===== config.mk =====
export PLATFORM = ihp-sg13g2
export DESIGN_NAME = otdr_pulse_burst_gen
export DESIGN_NICKNAME = d
export VERILOG_FILES = /design/src/rtl/otdr_pkg.sv /design/src/rtl/otdr_down_counter.sv /design/src/rtl/otdr_pulse_burst_gen.sv
export SDC_FILE = /design/constraint.sdc
export NUM_CORES = 1
export LEC_CHECK = 0
export ABC_AREA = 1
export BUFFER_PORTS_ARGS = -buffer_cell sg13g2_buf_4
export CORE_MARGIN = 24
export CORE_UTILIZATION = 55
export CTS_BUF_LIST = sg13g2_buf_8
export DETAILED_ROUTE_END_ITERATION = 8
export PLACE_DENSITY = 0.76
export SLEW_MARGIN = 5
export SYNTH_ARGS = -nofsm -noshare
export SYNTH_HDL_FRONTEND = slang
export SYNTH_SLANG_ARGS = --single-unit

===== constraint.sdc =====
create_clock -name clock -period 1.8 [get_ports clock]
set_input_delay 0.18 -clock clock [delete_from_list [all_inputs] [get_ports clock]]
set_output_delay 0.18 -clock clock [all_outputs]
set_load 0.05 [all_outputs]

===== src/rtl/otdr_pkg.sv =====
// Shared definitions for the OTDR pulse burst generator: FSM encoding and default widths.
package otdr_pkg;
  localparam int CNT_W_DEF   = 16;
  localparam int BURST_W_DEF = 8;

  typedef enum logic [1:0] {
    IDLE   = 2'd0,
    HIGH   = 2'd1,
    LOW    = 2'd2,
    FINISH = 2'd3
  } state_e;
endpackage


===== src/rtl/otdr_down_counter.sv =====
// Loadable down counter; tc marks the last cycle of a loaded interval (count == 1).
module otdr_down_counter #(
  parameter int CNT_W = 16
) (
  input  logic             clock,
  input  logic             reset_async,
  input  logic             load,
  input  logic [CNT_W-1:0] load_val,
  input  logic             en,
  output logic             tc
);
  logic [CNT_W-1:0] cnt;

  // Stops at zero rather than wrapping to the maximum value.
  always_ff @(posedge clock or negedge reset_async) begin
    if (!reset_async)            cnt <= '0;
    else if (load)               cnt <= load_val;
    else if (en && cnt != '0)    cnt <= cnt - 1'b1;
  end

  assign tc = (cnt == CNT_W'(1));
endmodule


===== src/rtl/otdr_pulse_burst_gen.sv =====
// Laser-drive pulse burst generator (finite or continuous) with acquisition trigger.
// Define PULSE_GEN_STATUS_EN to add the pulse_index status output.
module otdr_pulse_burst_gen
  import otdr_pkg::*;
#(
  parameter int CNT_W   = CNT_W_DEF,
  parameter int BURST_W = BURST_W_DEF
) (
  input  logic               clock,
  input  logic               reset_async,
  input  logic               start,
  input  logic               abort,
  input  logic [CNT_W-1:0]   pulse_width,
  input  logic [CNT_W-1:0]   pulse_period,
  input  logic [BURST_W-1:0] pulse_count,
  output logic               pulse_out,
  output logic               acq_trig,
  output logic               busy,
  output logic               done,
  output logic               cfg_err
`ifdef PULSE_GEN_STATUS_EN
  ,
  output logic [BURST_W-1:0] pulse_index
`endif
);
  state_e             state;
  logic [CNT_W-1:0]   w_sh, lo_sh;
  logic [BURST_W-1:0] n_sh, pulses;
  logic               abort_pend;
  logic               cfg_ok, accept, hi_tc, lo_tc, end_burst;
  logic               hi_load, lo_load;
  logic [CNT_W-1:0]   hi_val;

  assign cfg_ok    = (pulse_width != '0) && (pulse_period > pulse_width);
  assign accept    = (state == IDLE) && start && cfg_ok;
  // An abort arriving on the final LOW cycle still ends the burst there.
  assign end_burst = ((n_sh != '0) && (pulses == n_sh)) || abort_pend || abort;
  assign hi_load   = accept || ((state == LOW) && lo_tc && !end_burst);
  assign hi_val    = (state == IDLE) ? pulse_width : w_sh;
  assign lo_load   = (state == HIGH) && hi_tc;

  otdr_down_counter #(.CNT_W(CNT_W)) u_hi_cnt (
    .clock       (clock),
    .reset_async (reset_async),
    .load        (hi_load),
    .load_val    (hi_val),
    .en          (state == HIGH),
    .tc          (hi_tc)
  );

  otdr_down_counter #(.CNT_W(CNT_W)) u_lo_cnt (
    .clock       (clock),
    .reset_async (reset_async),
    .load        (lo_load),
    .load_val    (lo_sh),
    .en          (state == LOW),
    .tc          (lo_tc)
  );

  always_ff @(posedge clock or negedge reset_async) begin
    if (!reset_async) begin
      state      <= IDLE;
      pulse_out  <= 1'b0;
      acq_trig   <= 1'b0;
      busy       <= 1'b0;
      done       <= 1'b0;
      cfg_err    <= 1'b0;
      w_sh       <= '0;
      lo_sh      <= '0;
      n_sh       <= '0;
      pulses     <= '0;
      abort_pend <= 1'b0;
    end else begin
      acq_trig <= 1'b0;
      done     <= 1'b0;
      cfg_err  <= 1'b0;
      case (state)
        IDLE: begin
          abort_pend <= 1'b0;
          if (start && !cfg_ok) begin
            cfg_err <= 1'b1;
          end else if (accept) begin
            w_sh      <= pulse_width;
            lo_sh     <= pulse_period - pulse_width;
            n_sh      <= pulse_count;
            pulses    <= BURST_W'(1);
            state     <= HIGH;
            pulse_out <= 1'b1;
            acq_trig  <= 1'b1;
            busy      <= 1'b1;
          end
        end
        HIGH: begin
          if (abort) abort_pend <= 1'b1;
          if (hi_tc) begin
            state     <= LOW;
            pulse_out <= 1'b0;
          end
        end
        LOW: begin
          if (abort) abort_pend <= 1'b1;
          if (lo_tc) begin
            if (end_burst) begin
              state <= FINISH;
              done  <= 1'b1;
              busy  <= 1'b0;
            end else begin
              state     <= HIGH;
              pulse_out <= 1'b1;
              acq_trig  <= 1'b1;
              // Saturate so continuous mode never wraps back into a count match.
              if (pulses != {BURST_W{1'b1}}) pulses <= pulses + 1'b1;
            end
          end
        end
        FINISH: begin
          state      <= IDLE;
          abort_pend <= 1'b0;
        end
        default: state <= IDLE;
      endcase
    end
  end

`ifdef PULSE_GEN_STATUS_EN
  assign pulse_index = pulses;
`endif
endmodule

==> flow_summary.ini, run 1 <==
[timing]
finalClockSkew_ns = 0.01352
final.period_utilization = 0.9678
timing.fmax_mhz = 574.0
post-route-min-period_ns = 1.742
worst_pin_slew_ns = 0.2533
rsz0062_at_grt = true
slew_headroom = 0.8990
drv_fanout = 1
hold_viol = 0
drv_slew = 0
finalSetupViolations = 0

[route]
drt_first_pass_iters = 5
final_antenna_net_count = 0
via_per_inst = 6.219
drt_iter0_markers = 404
vias = 5311
wirelength_um = 20580
avgRoutedWirePerCell_um = 24.10
drc = 0

[critical_path]
cp.buffers_inverters = 5
crit_chain = nor2_2, nand2_2, nor2_2, inv_2, nor2b_2, nand2_2, nor2_2, inv_2, nor2_2, nand2_2, nor3_2, nand2_2, nor2_2, nand2_2, nand2_2, inv_4, nor2_2, buf_8, inv_4, o21ai_1
arrival_ns = 1.84
cpMaxStageDelayCell = dfrbpq_2
critPathLaunchType = flip-flop
critPathMaxStageDelay_ns = 0.19
path_class = flip-flop to flip-flop
path_max_fanout = 8
critPathRequiredTime_ns = 1.90
end_kind = flip-flop
timing.critical_path.max_delay_family = simple AND/OR/NAND/NOR gates

[pwr]
power_density_nw_per_um2 = 669.0
power.total_uw = 7745
p_int_uw = 5473
switching_share = 0.2932
cellLeakagePower_uw = 0.4018
irDropWorstVdd_mv = 12.95
pwr-share-clk = 0.157
p_sw_uw = 2271
pwr-share-seq = 0.541
combPwrFrac = 0.301

[global_route]
gr-total-overflow = 0
grtUsageTotal = 0.08721
grt_max_degree = 17
first_global_vias = 4986
antenna_found_initial = 0
grt_pass1_wl_um = 31920

[synth]
synthCells = 688
synth_area_leaders = dfrbpq_1 (45%), nand2_1 (7.2%), o21ai_1 (6.8%), nor2_1 (6.0%), inv_1 (5.7%)
ys_seq_area_frac = 0.4514
synth_area_sq_um = 9551
synthesis.nets = 732
yosysUniqueCellTypes = 32
synth.avg_cell_area_sq_um = 13.88
synth_seq_cells = 88
yosys.area.top_type = dfrbpq_1
synth_top_area_frac = 0.4514
yosys_warnings = 1

[cts]
clk_latency_ns = 0.23
clock_path_buffers = 2
cts.sinks = 88
htree_levels = 4
clk_pin_slew_ns = 0.03
clock-root-buffer = buf_8
cts_tree = done
cts_made_buffers = 17
cts_hold_buf = 0

[cells_and_area]
regArea_sq_um = 4315
final_nets = 892
fill_cells = 844
fin_util = 0.6850
mostFrequentLayoutCells = inv_1 (106), buf_1 (95), nand2_1 (87)
area_growth_pct = 21.22
layout_commonest_cell = inv_1
multi_input_area_sq_um = 4598
num_antenna_cells = 0
drive_above_1_share = 0.1628

[place]
gp_congestion = 0.4729
dp_hpwl_um = 16510
port_buffers = 48

[outcome]
status = complete, but fails checks
violations = max-fanout violations

[die]
die_height_um = 179.8
initial_core_util = 0.5650
die_w_um = 179.8
placementRows = 34
io_pins = 49
nWellTaps = 0
die_area_sq_um = 32320
coreArea_sq_um = 16900

[min_path]
hold_class = input pin to flip-flop

[job]
max_cap_viol_count = 0
layer usage:
metal   vias to the layer above  share of wire  global-route usage  wire (um)
Metal1                     2665              -                   -          -
Metal2                     2406           0.53              0.2388      10990
Metal3                      240           0.40              0.1234       8208
Metal4                        0          0.067           0.0001419       1375
Metal5                        -              0                   0          0
path summary, 6_finish.rpt:
check                                start               to  slack (ns)  depth (start not counted)
max                        u_hi_cnt.cnt[1]  u_hi_cnt.cnt[5]        0.06                         20
min reg2reg                       w_sh[14]         w_sh[14]        0.29                          2
max in group asynchronous      reset_async          w_sh[8]        1.11                          3
min                         pulse_count[2]          n_sh[2]        0.14                          2
min in group asynchronous      reset_async         lo_sh[7]        0.31                          2
max reg2reg                u_hi_cnt.cnt[1]  u_hi_cnt.cnt[5]        0.06                         20
what timing repair did:
item                       CTS  global route
setup endpoints to repair    1            38
gates resized for setup      2            40
cloned                       0             0
setup buffers                0            14
pin swaps                    0            18
area by class of cell:
class	count	share of cell area
clock buffers	17	0.03463
clock inverters	8	0.003761
inverters	104	0.05046
multi-input cells	473	0.3971
flip-flops and latches	88	0.3727
repair buffers	164	0.1414
power by group through the flow:
stage          Clock (uW)  Combinational (uW)  Sequential, uW
6_report             1220                2330            4190
5_1_grt              1300                2590            4260
2_1_floorplan           0                1470            4110
4_1_cts              1240                2200            4170
3_5_place_dp            0                2180            4200
3_3_place_gp            0                2090            4170
per-stage QoR:
step           instance area, sq um  setup TNS (ns)  std cells  worst slack [ns]  hold slack (ns)
2_1_floorplan                  9551               0        688            0.1488           0.2675
3_3_place_gp                  10860        -0.03774        817          -0.03774           0.2807
3_5_place_dp                  10860         -0.4679        817          -0.08916           0.2830
4_1_cts                       11310               0        842           0.01495           0.1267
5_1_grt                       11580         -0.8379        854          -0.07416           0.1176
6_report                      11580               0        854           0.05797           0.1409
sequential cells by signal, indices dropped and copies added (netlist names):
name and count:
cfg_err 1, pulses 8, pulse_out 1, abort_pend 1
busy 1, u_hi_cnt.cnt 16, state 2, lo_sh 16
w_sh 16, acq_trig 1, done 1, u_lo_cnt.cnt 16
n_sh 8
cells by family after synthesis:
kind of cell    count (synthesis)  synth area share
buf+inv                       127           0.08226
mux                            11           0.02090
xor+xnor                       27           0.04103
compound gates                161            0.1683
flops                          88            0.4514
simple gates                  274            0.2361
cells in the mapped netlist (all sizes together):
library cell  number
a21o               8
a21oi             57
a221oi            16
a22oi              8
and2               4
and3               1
buf               23
dfrbpq            88
inv              104
mux2              11
nand2            102
nand2b            11
nand3             12
nand3b             1
nand4              8
nor2              85
nor2b             17
nor3              17
nor4              16
o21ai             72
xnor2             23
xor2               4
Note: power is estimated with default switching activity, not from simulation.
==> run 2: changes to the inputs <==
--- a/config.mk
+++ b/config.mk
@@ -12,6 +12,7 @@
 export CTS_BUF_LIST = sg13g2_buf_8
 export DETAILED_ROUTE_END_ITERATION = 8
 export PLACE_DENSITY = 0.76
+export SETUP_SLACK_MARGIN = 0.1
 export SLEW_MARGIN = 5
 export SYNTH_ARGS = -nofsm -noshare
 export SYNTH_HDL_FRONTEND = slang
==> run 2 against run 1 <==
Effect of this change: the flow still finishes with violations (max-fanout violations); die area did not move; via count rose by 2.5%; non-clock buffer count rose by 19; clock-buffer cell count did not move; clock power barely moved; wire length rose by 3.8%; critical endpoint is now u_hi_cnt.cnt[12]; largest power group unchanged.
==> flow_summary.ini, run 2 (synthesis gave the netlist of run 1 again) <==
[timing]
drv_slew = 0
finalClockSkew_ns = 0.01565
post-route-min-period_ns = 1.725
slew_headroom = 0.8932
worst_pin_slew_ns = 0.2678
timing.fmax_mhz = 579.6
hold_viol = 0
drv_fanout = 1
rsz0062_at_grt = true
hold_slack_ns = 0.1409
final.period_utilization = 0.9585
finalSetupViolations = 0

[cells_and_area]
multi_input_area_sq_um = 4697
area_growth_pct = 25.17
fill_cells = 795
num_antenna_cells = 0
drive_above_1_share = 0.2027
fin_util = 0.7073
layout_commonest_cell = buf_1
mostFrequentLayoutCells = buf_1 (107), inv_1 (98), dfrbpq_1 (84)
final_nets = 911
regArea_sq_um = 4318

[critical_path]
critPathLaunch = u_hi_cnt.cnt[0]
arrival_ns = 1.84
path_max_fanout = 8
critPathRequiredTime_ns = 1.91
crit_chain = nor2_2, nand2_2, nor2_2, inv_2, nor2b_2, nand2_2, nor2_2, inv_2, nor2_2, nand2_2, nor3_2, nand2_2, nor2_2, nand2_2, nand2_2, inv_4, nor2_2, buf_8, buf_2, a21oi_2
reg2reg_from = u_hi_cnt.cnt[0]
critPathMaxStageDelay_ns = 0.19
critPathLaunchType = flip-flop
cpMaxStageDelayCell = dfrbpq_2
path_class = flip-flop to flip-flop
end_kind = flip-flop
cp.buffers_inverters = 5
timing.critical_path.max_delay_family = simple AND/OR/NAND/NOR gates

[place]
port_buffers = 48
dp_hpwl_um = 16510
gp_congestion = 0.4729

[route]
drc = 0
final_antenna_net_count = 0
wirelength_um = 21370
drt_iter0_markers = 463
via_per_inst = 6.236
wl_metal4_um = 1700
avgRoutedWirePerCell_um = 24.47
wl_metal3_um = 8212
wirelength_metal2_um = 11450
vias = 5444
drt_first_pass_iters = 4

[pwr]
power.total_uw = 7956
irDropWorstVdd_mv = 7.879
power_density_nw_per_um2 = 665.5
cellLeakagePower_uw = 0.3901

[outcome]
status = complete, but fails checks
violations = max-fanout violations

[cts]
cts_made_buffers = 17
clock_path_buffers = 2
cts.sinks = 88
clock-root-buffer = buf_8
cts_tree = done
clk_latency_ns = 0.24
htree_levels = 4
clk_pin_slew_ns = 0.03

[die]
coreArea_sq_um = 16900
die_area_sq_um = 32320
io_pins = 49
nWellTaps = 0
die_w_um = 179.8
initial_core_util = 0.5650
die_height_um = 179.8
placementRows = 34

[global_route]
antenna_found_initial = 0
grt_max_degree = 17
first_global_vias = 5020
grt_pass1_wl_um = 32240
grtUsageTotal = 0.08805
gr-total-overflow = 0

[job]
max_cap_viol_count = 0

[min_path]
min_from = pulse_count[2]
hold_class = input pin to flip-flop
==> run 2: worst register-to-register path, stage by stage (launching register included) <==
cell      delay (ns)
dfrbpq_2        0.19
nor2_2          0.08
nand2_2         0.07
nor2_2          0.09
inv_2           0.06
nor2b_2         0.06
nand2_2         0.06
nor2_2          0.08
inv_2           0.04
nor2_2          0.06
nand2_2         0.06
nor3_2          0.10
nand2_2         0.07
nor2_2          0.08
nand2_2         0.06
nand2_2         0.06
inv_4           0.04
nor2_2          0.11
buf_8           0.13
buf_2           0.08
a21oi_2         0.05
==> run 2: where the power goes <==
group / total, uW / internal [uW] / switching [uW]
logic: 2530 / 1100 / 1430
registers: 4200 / 3800 / 405
clock network: 1220 / 701 / 519
total: 7960 / 5600 / 2350
==> run 2: path summary, 6_finish.rpt <==
| kind | to | slack, ns | cells past startpoint |
|---|---|---|---|
| setup / recovery | u_hi_cnt.cnt[12] | 0.07 | 20 |
| hold reg to reg | w_sh[14] | 0.29 | 2 |
| hold / removal | n_sh[2] | 0.14 | 2 |
| max in group asynchronous | w_sh[8] | 1.11 | 3 |
| setup reg to reg | u_hi_cnt.cnt[12] | 0.07 | 20 |
| min in group asynchronous | lo_sh[7] | 0.31 | 2 |
==> run 2: cell type report <==
type / count / share of cell area
Clock inverter: 8 / 0.003642
Multi-Input combinational cell: 473 / 0.3929
Sequential cell: 88 / 0.3612
Inverter: 104 / 0.05069
Timing Repair Buffer: 183 / 0.1580
Clock buffer: 17 / 0.03354
==> run 2: stage by stage <==
stage | setup slack, ns | instances | TNS [ns] | cell area [sq um]
floorplan | 0.1488 | 688 | 0 | 9551
global placement | -0.03774 | 817 | -0.03774 | 10860
detailed placement | -0.08916 | 817 | -0.4679 | 10860
CTS | 0.07796 | 847 | 0 | 11390
global route | -0.04100 | 873 | -0.3689 | 11960
finish | 0.07463 | 873 | 0 | 11960
==> run 2: timing repair <==
action,CTS,global route
hold buffers,0,0
gates resized for setup,12,78
setup buffers,5,26
endpoints found under the setup margin,25,50
pin swaps,8,26
==> run 2: layer usage <==
layer   vias to the layer above  track usage  part of all wire
Metal2                     2446       0.2419              0.54
Metal1                     2706            -                 -
Metal4                        0    0.0004257             0.080
Metal3                      292       0.1237              0.38
Metal5                        -            0                 0
==> run 3: changes to the inputs <==
--- a/config.mk
+++ b/config.mk
@@ -8,12 +8,13 @@
 export ABC_AREA = 1
 export BUFFER_PORTS_ARGS = -buffer_cell sg13g2_buf_4
 export CORE_MARGIN = 24
-export CORE_UTILIZATION = 55
+export CORE_UTILIZATION = 60
 export CTS_BUF_LIST = sg13g2_buf_8
 export DETAILED_ROUTE_END_ITERATION = 8
-export PLACE_DENSITY = 0.76
+export PLACE_DENSITY = 0.82
 export SETUP_SLACK_MARGIN = 0.1
 export SLEW_MARGIN = 5
 export SYNTH_ARGS = -nofsm -noshare
 export SYNTH_HDL_FRONTEND = slang
+export SYNTH_HIERARCHICAL = 1
 export SYNTH_SLANG_ARGS = --single-unit
==> run 3 against run 2 <==
Effect of this change: highest routed layer unchanged; clock power about the same; first-iteration DRC count decreased by 22%; the flow finishes with violations (max-fanout violations, negative setup slack); maximum frequency fell by 5.8%; sequential share of layout area decreased by 0.80 points; total power is 50% lower; combinational power shrank 88%; hold slack worse by 0.0070 ns; worst setup slack worse by 0.11 ns; synthesized cell count up 8.6%; flip-flop and latch count is the same.
==> flow_summary.ini, run 3 <==
[cts]
cts_tree = done
cts_hold_buf = 0
clock-root-buffer = buf_8
cts_made_buffers = 17
clk_latency_ns = 0.23
htree_levels = 4
clk_pin_slew_ns = 0.03
clock_path_buffers = 2
cts.sinks = 88

[synth]
yosysUniqueCellTypes = 29
synthCells = 747
synth_area_leaders = dfrbpq_1 (44%), nand2_1 (12%), nor2_1 (6.6%), nand3_1 (6.4%), a21oi_1 (5.2%)
yosys.area.top_type = dfrbpq_1
synth_top_area_frac = 0.4381
synthesis.nets = 791
ys_seq_area_frac = 0.4381
synth_area_sq_um = 9839
synth.most_common_cell = nand2_1
yosys_warnings = 5
synth_seq_cells = 88
synth_commonest_cells = nand2_1 (163), nor2_1 (90), dfrbpq_1 (88)
synth.avg_cell_area_sq_um = 13.17
synth_top_flop_cell = dfrbpq_1

[cells_and_area]
layout_commonest_cell = nand2_1
final_nets = 996
mostFrequentLayoutCells = nand2_1 (157), buf_1 (127), inv_1 (88)
num_antenna_cells = 0
area_growth_pct = 24.16
drive_above_1_share = 0.1524

[critical_path]
path_class = flip-flop to flip-flop
critPathMaxStageDelay_ns = 0.19
crit_chain = inv_1, nand4_1, nor4_2, a21oi_1, nand4_1, nand3_1, nand2_1, nand2_2, nor2_2, nand2_2, buf_1, nor2_2, buf_2, inv_4, nand2_2, buf_2, a21oi_1
r2r_slack_ns = -0.03
critPathRequiredTime_ns = 1.90
arrival_ns = 1.93
cpMostUsedCell = nand2_2
regToRegEndpoint = u_hi_cnt/cnt[2]
end_kind = flip-flop
cpMaxStageDelayCell = dfrbpq_1
r2r_cells = 17
reg2reg_from = n_sh[7]
critPathLaunchType = flip-flop
path_max_fanout = 8

[timing]
final.period_utilization = 1.018
finalSetupViolations = 3
timing.fmax_mhz = 545.9
hold_viol = 0
slew_headroom = 0.9087
drv_slew = 0
drv_fanout = 1
finalClockSkew_ns = 0.006683
worst_slack_ns = -0.03176
post-route-min-period_ns = 1.832
hold_slack_ns = 0.1339
rsz0062_at_grt = true
worst_pin_slew_ns = 0.2288

[place]
gp_congestion = 0.5111
dp_hpwl_um = 16030
post-place-ws_ns = -0.2230
port_buffers = 48

[die]
nWellTaps = 0
placementRows = 33
io_pins = 49
die_height_um = 176.1
initial_core_util = 0.6178
die_w_um = 176.1
die_area_sq_um = 31000
coreArea_sq_um = 15930

[outcome]
violations = max-fanout violations, negative setup slack
status = complete, but fails checks

[route]
vias = 5702
drc = 0
wl_metal3_um = 8346
wl_metal4_um = 1496
wirelength_um = 20780
drt_iter0_markers = 360
drt_first_pass_iters = 4
final_antenna_net_count = 0
wirelength_metal2_um = 10940
avgRoutedWirePerCell_um = 21.69
via_per_inst = 5.952

[global_route]
grt_max_degree = 17
antenna_found_initial = 0
grtUsageTotal = 0.09125
grt_pass1_wl_um = 33390
first_global_vias = 5487
gr-total-overflow = 0

[min_path]
hold_path_end = n_sh[1]
min_from = pulse_count[1]
hold_class = input pin to flip-flop
min_path_cells = 3

[pwr]
cellLeakagePower_uw = 0.3212
power_density_nw_per_um2 = 328.6
irDropWorstVdd_mv = 4.654

[job]
max_cap_viol_count = 0
-- run 3: changes by cell type after synthesis, moves of 14 or more --
cell | previous run | this run
nand2_1 | 95 | 163
a221oi_1 | 16 | 1
nor3_1 | 16 | 2
o21ai_1 | 72 | 56
nand3_1 | 12 | 69
inv_1 | 100 | 85
-- run 3: area by class of cell --
type,instances,area [sq um]
Multi-Input combinational cell,554,4933
Clock inverter,8,43.55
Inverter,85,479.0
Clock buffer,17,401.0
Timing Repair Buffer,206,2045
Fill cell,680,3710
Sequential cell,88,4315
-- run 3: per-stage QoR --
| step | TNS, ns | cell area, sq um | total power (uW) | util | instances |
|---|---|---|---|---|---|
| global route | -2.103 | 12220 | 4129 | 0.7670 | 958 |
| CTS | 0 | 12070 | 4017 | 0.7578 | 951 |
| floorplan | -2.615 | 9890 | 2649 | - | 747 |
| global placement | -5.338 | 11390 | 2801 | 0.7152 | 907 |
| finish | -0.03373 | 12220 | 4015 | 0.7670 | 958 |
| detailed placement | -9.768 | 11390 | 2811 | 0.7152 | 907 |
-- run 3: per-layer routing --
metal,part of all wire,vias to the layer above,global-route usage
Metal5,0,-,0
Metal1,-,2900,-
Metal2,0.53,2534,0.2443
Metal3,0.40,268,0.1301
Metal4,0.072,0,0.004219
-- run 3: worst max path at each step --
stage | startpoint | endpoint | slack [ns] | depth (start not counted)
final | n_sh[7] | u_hi_cnt/cnt[2] | -0.03 | 17
after global routing | n_sh[7] | u_hi_cnt/cnt[2] | -0.15 | 17
after CTS | pulse_period[2] | u_lo_cnt/cnt[3] | 0.09 | 22
after detailed placement | pulse_period[1] | u_hi_cnt/cnt[8] | -0.22 | 26
after global placement | pulse_period[1] | w_sh[5] | -0.16 | 22
after floorplan | pulse_period[2] | u_lo_cnt/cnt[7] | -0.10 | 21
-- run 3: kinds of logic (layout without fill, tap and decap cells) --
| logic type | after synthesis | count (layout) | share of synthesized area |
|---|---|---|---|
| buffers and inverters | 105 | 316 | 0.06638 |
| XOR/XNOR | 32 | 32 | 0.04721 |
| multiplexers | 3 | 3 | 0.005532 |
| AO/OA/AOI/OAI | 117 | 117 | 0.1101 |
| AND/OR/NAND/NOR | 402 | 402 | 0.3327 |
| flip-flops | 88 | 88 | 0.4381 |
-- run 3: report_power, final --
group          total, uW  switching, uW  internal, uW
Sequential          2510              0          2510
Combinational        291            151           139
Clock               1210            512           701
Total               4010            663          3350
-- run 3: repair_timing --
action / CTS / global route
hold endpoints to repair: 0 / 0
setup buffers: 19 / 7
resized for setup: 16 / 28
pin swaps: 3 / 5
setup endpoints to repair: 38 / 69
-- run 3: worst max-delay path, delay by kind of cell, from the launching register on --
family                 cells  cell delay (ns)
AND/OR/NAND/NOR           10             0.92
AO/OA/AOI/OAI              2             0.17
flip-flops                 1             0.19
buffers and inverters      5             0.40
